File: src/rtl/div16.sv
// -----------------------------------------------------------------------------
// div16 - multi-cycle unsigned 16-bit restoring divider (plus its alu16).
//
// The divider runs one restoring step per clock through a single alu16
// configured for subtraction (A + ~B + 1). A start in IDLE captures the
// operands; 16 RUN cycles later a one-cycle done pulse marks valid results.
// A zero divisor skips RUN and reports DBZ_QUOTIENT / dividend immediately.
//
// alu16 ports:
//   a, b      in  16  operands
//   ctrl      in  3   000 AND, 001 OR, 010 ADD, 011 SUB (a + ~b + c_in), 100 XOR
//   c_in      in  1   carry in
//   y         out 16  result
//   c_out     out 1   carry out (for SUB with c_in=1: 1 means a >= b)
//
// div16 ports:
//   clk       in  1   clock, rising edge
//   reset     in  1   asynchronous active-high reset
//   start     in  1   divide request, accepted only in IDLE
//   dividend  in  16  numerator, captured on accept
//   divisor   in  16  denominator, captured on accept
//   busy      out 1   high while in RUN
//   done      out 1   one-cycle pulse, results valid from this cycle on
//   quotient  out 16  registered quotient
//   remainder out 16  registered remainder
//   divByZero out 1   registered divide-by-zero flag
// -----------------------------------------------------------------------------

module alu16 (
    input  logic [15:0] a,
    input  logic [15:0] b,
    input  logic [2:0]  ctrl,
    input  logic        c_in,
    output logic [15:0] y,
    output logic        c_out
);

    logic [16:0] sum_s;

    // Operation select; bit 16 of sum_s carries out of the arithmetic ops.
    always_comb begin
        sum_s = {1'b0, a};
        case (ctrl)
            3'b000:  sum_s = {1'b0, a & b};
            3'b001:  sum_s = {1'b0, a | b};
            3'b010:  sum_s = {1'b0, a} + {1'b0, b} + {16'h0000, c_in};
            3'b011:  sum_s = {1'b0, a} + {1'b0, ~b} + {16'h0000, c_in};
            3'b100:  sum_s = {1'b0, a ^ b};
            default: sum_s = {1'b0, a};
        endcase
    end

    assign y     = sum_s[15:0];
    assign c_out = sum_s[16];

endmodule

module div16 #(
    parameter logic [15:0] DBZ_QUOTIENT = 16'hFFFF
) (
    input  logic        clk,
    input  logic        reset,
    input  logic        start,
    input  logic [15:0] dividend,
    input  logic [15:0] divisor,
    output logic        busy,
    output logic        done,
    output logic [15:0] quotient,
    output logic [15:0] remainder,
    output logic        divByZero
);

    typedef enum logic [1:0] {
        IDLE = 2'b00,
        RUN  = 2'b01,
        DONE = 2'b10
    } state_t;

    state_t      state_r, state_n;
    logic [3:0]  count_r, count_n;
    logic [15:0] d_r, d_n;
    logic [15:0] q_r, q_n;
    logic [15:0] r_r, r_n;
    logic [15:0] quot_n, rem_n;
    logic        dbz_n, busy_n, done_n;

    logic [16:0] s_s;
    logic [15:0] alu_y_s;
    logic        alu_cout_s;
    logic        take_s;
    logic [15:0] q_step_s;
    logic [15:0] r_step_s;

    // {R,Q} shifted left by one: R gains Q's MSB and keeps its old MSB as bit 16,
    // which matters whenever the partial remainder is already >= 16'h8000.
    assign s_s = {r_r, q_r[15]};

    alu16 u_alu (
        .a     (s_s[15:0]),
        .b     (d_r),
        .ctrl  (3'b011),
        .c_in  (1'b1),
        .y     (alu_y_s),
        .c_out (alu_cout_s)
    );

    // S >= D when either the 17th bit is set or the 16-bit subtract did not borrow.
    assign take_s   = s_s[16] | alu_cout_s;
    assign q_step_s = {q_r[14:0], take_s};
    assign r_step_s = take_s ? alu_y_s : s_s[15:0];

    // Next-state, datapath and output decode.
    always_comb begin
        state_n = state_r;
        count_n = count_r;
        d_n     = d_r;
        q_n     = q_r;
        r_n     = r_r;
        quot_n  = quotient;
        rem_n   = remainder;
        dbz_n   = divByZero;
        case (state_r)
            IDLE: begin
                if (start) begin
                    if (divisor != 16'h0000) begin
                        d_n     = divisor;
                        q_n     = dividend;
                        r_n     = 16'h0000;
                        count_n = 4'd0;
                        state_n = RUN;
                    end else begin
                        quot_n  = DBZ_QUOTIENT;
                        rem_n   = dividend;
                        dbz_n   = 1'b1;
                        state_n = DONE;
                    end
                end else begin
                    state_n = IDLE;
                end
            end
            RUN: begin
                q_n     = q_step_s;
                r_n     = r_step_s;
                count_n = count_r + 4'd1;
                if (count_r == 4'd15) begin
                    quot_n  = q_step_s;
                    rem_n   = r_step_s;
                    dbz_n   = 1'b0;
                    state_n = DONE;
                end else begin
                    state_n = RUN;
                end
            end
            DONE: begin
                state_n = IDLE;
            end
            default: begin
                state_n = IDLE;
            end
        endcase
        busy_n = (state_n == RUN);
        done_n = (state_n == DONE);
    end

    // State, datapath and output registers.
    always_ff @(posedge clk or posedge reset) begin
        if (reset) begin
            state_r   <= IDLE;
            count_r   <= 4'd0;
            d_r       <= 16'h0000;
            q_r       <= 16'h0000;
            r_r       <= 16'h0000;
            quotient  <= 16'h0000;
            remainder <= 16'h0000;
            divByZero <= 1'b0;
            busy      <= 1'b0;
            done      <= 1'b0;
        end else begin
            state_r   <= state_n;
            count_r   <= count_n;
            d_r       <= d_n;
            q_r       <= q_n;
            r_r       <= r_n;
            quotient  <= quot_n;
            remainder <= rem_n;
            divByZero <= dbz_n;
            busy      <= busy_n;
            done      <= done_n;
        end
    end

endmodule

File: config.mk
export PLATFORM = ihp-sg13g2
export DESIGN_NAME = div16
export DESIGN_NICKNAME = d
export VERILOG_FILES = /design/src/rtl/div16.sv
export SDC_FILE = /design/constraint.sdc
export NUM_CORES = 1
export LEC_CHECK = 0
export ABC_AREA = 1
export BUFFER_PORTS_ARGS = -buffer_cell sg13g2_buf_4
export CELL_PAD_IN_SITES_DETAIL_PLACEMENT = 2
export CELL_PAD_IN_SITES_GLOBAL_PLACEMENT = 2
export CORE_MARGIN = 20
export CORE_UTILIZATION = 37
export CTS_CLUSTER_SIZE = 6
export DETAILED_ROUTE_END_ITERATION = 7
export GPL_ROUTABILITY_DRIVEN = 0
export HOLD_SLACK_MARGIN = 0.1
export PLACE_DENSITY_LB_ADDON = 0.1
export SYNTH_ARGS = -nofsm -noshare
export SYNTH_HDL_FRONTEND = slang
export SYNTH_SLANG_ARGS = --single-unit
File: constraint.sdc
create_clock -name clk -period 2.6 [get_ports clk]
set_input_delay 0.13 -clock clk [delete_from_list [all_inputs] [get_ports clk]]
set_output_delay 0.13 -clock clk [all_outputs]
set_load 0.05 [all_outputs]
==> results of run 1 <==
[path summary, 6_finish.rpt]
kind / from / end / slack, ps / cells past startpoint
setup / recovery: d_r[0] / remainder[7] / 520 / 23
hold / removal: dividend[14] / q_r[14] / 120 / 5
setup reg to reg: d_r[0] / remainder[7] / 520 / 23
hold reg to reg: remainder[13] / remainder[13] / 290 / 2
max in group asynchronous: reset / q_r[2] / 1690 / 5
min in group asynchronous: reset / d_r[6] / 380 / 3
[report_power, final]
group	switching (W)	internal, W
Sequential	0.000265	0.00274
Clock	0.000440	0.000931
Combinational	0.00188	0.00113
Total	0.00258	0.00480
[flip-flops by register name, indices dropped and copies added, names as in the netlist]
register,cells
d_r,16
remainder,16
quotient,16
state_r,1
count_r,4
done,1
q_r,16
divByZero,1
r_r,16
[stage by stage]
step                      std cells  cell area [um2]  util, %
final                           685            10500     47.8
after global routing            685            10500     47.8
after CTS                       685            10500     47.8
after detailed placement        641             9450     42.8
after global placement          641             9450     42.8
after floorplan                 550             8360        -
[synthesized netlist by cell type, drive strengths merged]
master	number
nand2b	10
a21oi	30
a22oi	1
mux2	8
or2	1
and2	2
dlygate4sd2	1
nand4	1
nor2b	11
nand2	177
nand3	40
nor2	30
xnor2	10
o21ai	45
xor2	4
nor4	4
nor3	1
a21o	16
dfrbpq	87
inv	51
buf	20
[cells in the final DEF (no fill, tap or decap)]
master,count
nand4_1,1
nor2b_1,8
nor2b_2,3
nor2_1,29
inv_1,57
nand2_1,129
a21o_1,16
dlygate4sd3_1,18
or2_1,1
inv_4,1
a21oi_1,28
buf_4,69
buf_8,1
a21oi_2,2
buf_1,43
o21ai_1,45
and2_1,2
inv_2,2
nand2_2,48
nor3_1,1
nor2_2,1
xnor2_1,10
a22oi_1,1
nand3_1,40
xor2_1,4
nand2b_1,10
dfrbpq_1,87
nor4_1,4
buf_16,16
mux2_1,8
[per-layer routing]
layer	global-route usage [%]	up-vias	wire, um
Metal1	-	2114	-
Metal2	21.3	1843	11800
Metal3	10.5	19	7650
Metal4	0	0	120
Metal5	0	-	0
[logic make-up (layout without fill, tap and decap cells)]
kind of cell	Yosys count	after routing	share of synthesized area (%)
compound gates	92	92	10.8
xor+xnor	14	14	2.43
simple gates	277	277	27.9
buf+inv	72	207	6.06
mux	8	8	1.74
flops	87	87	51.0
[critical path, cell delays in order (launching register included)]
cell	delay [ps]
dfrbpq_1	240
nand2_2	100
a21oi_2	100
nor2b_2	50
nor2b_2	80
nand2_2	60
nand3_1	60
nand2_2	60
nand3_1	70
nand2_2	60
nand3_1	50
nand2_2	70
nand2_2	40
nand2_2	60
nand2_2	40
nand2_2	60
nand2_2	50
nand2_2	70
nor2_2	100
buf_1	280
nand2_2	110
nand3_1	70
nand2_2	60
nand2_2	40
[area by class of cell]
| cell class | instances | area [um2] | area share (%) |
|---|---|---|---|
| clock buffers | 17 | 749 | 7.11 |
| inverters | 51 | 287 | 2.72 |
| clock inverters | 9 | 49.0 | 0.465 |
| flip-flops and latches | 87 | 4260 | 40.4 |
| multi-input cells | 391 | 3590 | 34.0 |
| repair buffers | 130 | 1610 | 15.2 |
==> results.ini, run 1 <==
[run_status]
status = finished, violations left
violations = fanout limit

[die]
die_w_um = 190
start_util_pct = 37.9
die_y_um = 190
core_um2 = 22100
row_count = 39
die_area_um2 = 36200
tapCellCount = 0
io_pins = 70

[cts]
numCtsBuffers = 17
clkTransAtPathRegs_ps = 30
cts_tree = built
holdBufCountCts = 18
worstSkewPairLatency_ps = 300
cts_sinks = 87
clock_path_buffers = 2
h-tree-depth = 4
cts_setup_buffers = 0
clock-root-buffer = buf_8
cts_resized = 0

[routing]
vias_per_cell = 5.80
ant_nets = 0
vias = 3976
drt_first_iter_violations = 146
wl_um = 19600
firstDrtPassIters = 4
avgRoutedWirePerCell_um = 28.6
drc = 0

[logic_synthesis]
synthCells = 550
ys_warn_count = 1
synth_top_area_share_pct = 51.0
syn-cell-area_um2 = 8360
synth_area_per_cell_um2 = 15.2
synth_cell_types = 30
synth.net_count = 585
yosysTopAreaCell = dfrbpq_1
ys_top_cells_by_area = dfrbpq_1 (51%), nand2_1 (11%), nand2_2 (6.3%)
yosysSeqAreaShare_pct = 51.0
synth_seq_cells = 87

[sta]
fmax_ghz = 0.480
clock_skew_ps = 3.24
whs_ps = 123
drv_fanout = 1
maxSlewHeadroom_pct = 86.5
finalSetupTns_ps = 0
worst_slack_ps = 516
post-route-period-util_pct = 80.2
hold_viol = 0
grt_setup_unrepaired = no
period_needed_ps = 2080
slew_violations = 0
setup_viol = 0
tightest_slew_ps = 339

[worst_setup_path]
end_kind = register
path_max_fanout = 8
arrival_ps = 2270
critical_path_required_ps = 2780
critPathLaunchType = register
worstSetupPathType = reg2reg

[global_routing]
grt_pass1_vias = 4531
grt_remaining_overflow = 0
antenna_found_initial = 0
grt_pass1_wl_um = 31200
grt_max_degree = 17
track_usage_pct = 7.62

[placed_design]
port_buffers = 69
dp_worst_setup_slack_ps = 526
hpwl_um = 15300

[layout]
num-fill-cells = 1430
antenna_cells = 0
nets = 713
drive_above_1_share_pct = 20.9
area_delta_synth_final_pct = 26.2

[hold_path]
hp-class = in2reg

[power]
peakVddDrop_mv = 6.45
p_total_w = 0.00739
p_leak_nw = 777
powerDensity_nw_per_um2 = 701

[run]
drv_cap = 0

Note: power is estimated with default switching activity, not from simulation.
==> run 2, diff against run 1 <==
Clock period 2.6 ns to 2.15 ns, I/O delays scaled along.
==> results.ini, run 2 (synthesis gave the netlist of run 1 again) <==
[placed_design]
port_buffers = 69
hpwl_um = 15300
placed_area_um2 = 9460
dp.cells = 642

[layout]
final_area_um2 = 10700
nets = 725
area_delta_synth_final_pct = 28.2
num-fill-cells = 1415
mostFrequentLayoutCells = nand2_1 (129), dfrbpq_1 (86), buf_4 (70)
layout_commonest_cell = nand2_1
drive_above_1_share_pct = 21.5
antenna_cells = 0
fin_cells = 697

[sta]
fmax_ghz = 0.517
tightest_slew_ps = 413
clock_skew_ps = 3.47
period_needed_ps = 1940
finalSetupTns_ps = 0
slew_violations = 0
drv_fanout = 1
setup_viol = 0
grt_setup_unrepaired = no
maxSlewHeadroom_pct = 83.5
hold_viol = 0
post-route-period-util_pct = 90.0

[worst_setup_path]
r2r_start = r_r[0]
arrival_ps = 2120
critPathLaunchType = register
crit_end = remainder[11]
crit_top_cell = nand2_2
slowest_stage = dfrbpq_1
worstSetupPathType = reg2reg
crit_path_start = r_r[0]
end_kind = register
rrSetupSlack_ps = 210
path_max_fanout = 6
worstReg2RegEnd = remainder[11]
max_stage_delay_ps = 200
crit_chain = inv_2 -> nand2_2 -> a21oi_2 -> nor2b_2 -> nor2b_2 -> nand2_2 -> nand3_1 -> nand2_2 -> nand3_1 -> nand2_2 -> nand3_1 -> nand2_2 -> nand2_2 -> nand2_2 -> nand2_2 -> nand2_2 -> nand2_2 -> nand2_2 -> nor2_2 -> buf_2 -> nand2_1 -> nand3_1 -> nand2_1 -> nand2_1
critical_path_required_ps = 2330
r2r_cells = 24

[global_routing]
grt_pass1_wl_um = 31600
antenna_found_initial = 0
grt_remaining_overflow = 0
grt_max_degree = 17
grt_pass1_vias = 4479
track_usage_pct = 7.68

[cts]
worstSkewPairLatency_ps = 300
cts_sinks = 87
clock-root-buffer = buf_8
cts_tree = built
h-tree-depth = 4
numCtsBuffers = 17
clkTransAtPathRegs_ps = 30
clock_path_buffers = 2

[routing]
wl_um = 20000
drc = 0
vias_per_cell = 5.74
firstDrtPassIters = 4
vias = 4001
ant_nets = 0
drt_first_iter_violations = 176
avgRoutedWirePerCell_um = 28.6

[run_status]
status = finished, violations left
violations = fanout limit

[hold_path]
hp-class = in2reg

[die]
die_area_um2 = 36200
die_w_um = 190
start_util_pct = 37.9
row_count = 39
tapCellCount = 0
die_y_um = 190
io_pins = 70
core_um2 = 22100

[run]
drv_cap = 0

[power]
powerDensity_nw_per_um2 = 847
peakVddDrop_mv = 26.0
p_leak_nw = 772

## run 2: layout make-up
type                       instances  area (um2)  area share (%)
inverter                          51         287            2.68
clock buffer                      17         749            7.00
timing repair buffer             142        1770            16.5
clock inverter                     9        49.0           0.457
sequential                        87        4260            39.8
multi-input combinational        391        3590            33.5
## run 2: per-layer routing
metal | vias to the layer above | routed length, um | global-route usage [%]
Metal4 | 0 | 104 | 0
Metal1 | 2136 | - | -
Metal2 | 1843 | 12400 | 21.8
Metal5 | - | 0 | 0
Metal3 | 22 | 7420 | 10.3
## run 2: power breakdown
part / switching (W) / internal, W
clock network: 0.000531 / 0.00113
registers: 0.000326 / 0.00331
logic: 0.00233 / 0.00144
total: 0.00319 / 0.00588
## run 2: repair_timing
action,CTS,global route
setup buffers,0,6
endpoints found under the hold margin,25,0
setup endpoints to repair,0,27
hold buffers,23,0
gates resized for setup,0,8
## run 2: worst max-delay path: cells and delay by family, from the launching register on
family,cells,cell delay [ps]
flops,1,200
simple gates,21,1340
compound gates,1,100
buf+inv,2,200
## run 2: worst min path at each step
stage                   from       endpoint  slack, ps  cells after the start
2_1_floorplan    divisor[13]        d_r[13]        210                      2
6_report         dividend[2]         q_r[2]        110                      5
5_1_grt         dividend[11]        q_r[11]        120                      5
3_5_place_dp   remainder[11]  remainder[11]        290                      2
3_3_place_gp     divisor[15]        d_r[15]        280                      3
4_1_cts          dividend[7]         q_r[7]        100                      5
## run 2: stage by stage
stage / hold WS (ps) / power, W / utilization [%] / worst slack (ps)
2_1_floorplan: 207 / 0.00622 / - / 330
3_3_place_gp: 282 / 0.00721 / 42.9 / 184
3_5_place_dp: 286 / 0.00731 / 42.9 / 90.6
4_1_cts: 103 / 0.00905 / 48.2 / 58.7
5_1_grt: 122 / 0.00964 / 48.5 / 2.06
6_report: 114 / 0.00907 / 48.5 / 215
==> run 3, diff against run 2 <==
Settings changed: SYNTH_HIERARCHICAL set to 1.
==> results.ini, run 3 <==
[power]
p_total_w = 0.0101
powerDensity_nw_per_um2 = 691
p_leak_nw = 936
peakVddDrop_mv = 27.8

[sta]
tightest_slew_ps = 364
period_needed_ps = 2740
setup_viol = 34
post-route-period-util_pct = 127
hold_viol = 0
grt_setup_unrepaired = yes
slew_violations = 0
worst_slack_ps = -586
clock_skew_ps = 5.63
drv_fanout = 1
fmax_ghz = 0.365
maxSlewHeadroom_pct = 85.5

[die]
start_util_pct = 38.2
core_um2 = 28400
die_w_um = 211
die_y_um = 211
row_count = 44
io_pins = 70
tapCellCount = 0
die_area_um2 = 44600

[global_routing]
track_usage_pct = 11.8
grt_remaining_overflow = 0
grt_pass1_wl_um = 59700
antenna_found_initial = 0
grt_max_degree = 19
grt_pass1_vias = 7767

[layout]
multi_input_area_um2 = 5790
antenna_cells = 0
fin_cells = 1183
layout_commonest_cell = nand2_1
mostFrequentLayoutCells = nand2_1 (205), buf_1 (187), nand3_1 (127)
seqCellArea_um2 = 4270
nets = 1211
num-fill-cells = 1923
area_delta_synth_final_pct = 34.2
drive_above_1_share_pct = 19.8

[cts]
numCtsBuffers = 17
clkTransAtPathRegs_ps = 30
cts_sinks = 87
h-tree-depth = 4
cts_tree = built
clock_path_buffers = 2
worstSkewPairLatency_ps = 300
clock-root-buffer = buf_8

[logic_synthesis]
synth_seq_cells = 87
ys_top_cells_by_area = dfrbpq_1 (39%), nand2_1 (17%), nand3_1 (11%)
syn-cell-area_um2 = 10900
synthCells = 876
ys_warn_count = 4
synth_common_cells = nand2_1 (248), nand3_1 (127), inv_1 (95)
synth_top_area_share_pct = 39.3
yosysSeqAreaShare_pct = 39.3
synth_cell_types = 30
synth_area_per_cell_um2 = 12.4
yosysMostFrequentCell = nand2_1
yosys_most_used_dff = dfrbpq_1
yosysTopAreaCell = dfrbpq_1

[worst_setup_path]
slowest_stage = dfrbpq_2
critical_path_required_ps = 2320
worstSetupPathType = reg2reg
crit_path_start = d_r[0]
arrival_ps = 2910
r2r_start = d_r[0]
path_max_fanout = 8
end_kind = register
crit_top_cell = nand2_2
max_stage_delay_ps = 220
critPathLaunchType = register

[routing]
wl_metal2_um = 23700
vias_per_cell = 6.56
drc = 0
wl_um = 42400
wl_metal4_um = 3050
drt_first_iter_violations = 491
firstDrtPassIters = 5
ant_nets = 0
wl_metal3_um = 15600
avgRoutedWirePerCell_um = 35.8
vias = 7757

[placed_design]
hpwl_um = 24500
dp.cells = 1043
port_buffers = 69

[run]
drv_cap = 0

[hold_path]
hp-class = in2reg
holdCritStartpoint = dividend[12]

[run_status]
violations = fanout limit, setup timing
status = finished, violations left

-- run 3: logic make-up after synthesis --
family	Yosys count	synth area share, %
AND/OR/NAND/NOR	547	42.0
buffers and inverters	133	8.81
AO/OA/AOI/OAI	105	9.55
flip-flops	87	39.3
XOR/XNOR	2	0.267
other	2	0.134
-- run 3: final cells by class --
class                           count  share of cell area [%]
Multi-Input combinational cell    654                    39.7
Sequential cell                    87                    29.3
Timing Repair Buffer              301                    20.8
Clock buffer                       17                    5.14
Inverter                           99                    3.84
Tie cell                           16                   0.797
Clock inverter                      9                   0.336
-- run 3: path summary, 6_finish.rpt --
check,to,slack (ps),cells after the start
worst max-delay path,remainder[4],-590,37
worst min-delay path,q_r[12],110,5
worst max register to register,remainder[4],-590,37
worst min register to register,count_r[2],290,2
max in group asynchronous,d_r[7],1320,4
min in group asynchronous,count_r[1],180,2
-- run 3: report_power, final --
part | total (W) | switching [W] | internal (W)
registers | 0.00353 | 0.000417 | 0.00311
clock network | 0.00174 | 0.000607 | 0.00113
logic | 0.00480 | 0.00301 | 0.00178
total | 0.0101 | 0.00404 | 0.00603
-- run 3: layer usage --
metal / vias to the layer above / share of wire [%] / global-route usage (%)
Metal5: - / 0.13 / 0
Metal4: 6 / 7.2 / 1.13
Metal3: 385 / 37 / 15.7
Metal2: 3879 / 56 / 32.5
Metal1: 3487 / - / -
-- run 3: timing repair --
item	in CTS	in global routing
pin swaps	14	43
setup endpoints to repair	33	34
setup buffers	89	21
resized for setup	36	35
endpoints found under the hold margin	22	0
hold buffers	22	0
-- run 3: stage by stage --
stage | cell area [um2] | setup TNS, ps | hold WS, ps | util, % | setup WS, ps
after floorplan | 11000 | -829 | 218 | - | -56.3
after global placement | 12400 | -4410 | 282 | 43.8 | -175
after detailed placement | 12400 | -8330 | 285 | 43.8 | -317
after CTS | 14400 | -5150 | 103 | 50.7 | -195
after global routing | 14600 | -22040 | 116 | 51.3 | -752
final | 14600 | -16950 | 112 | 51.3 | -586
-- run 3: critical path, delay by kind of cell, from the launching register on --
kind / cells / cell delay (ps)
AND/OR/NAND/NOR: 34 / 2110
buffers and inverters: 3 / 260
flip-flops: 1 / 220
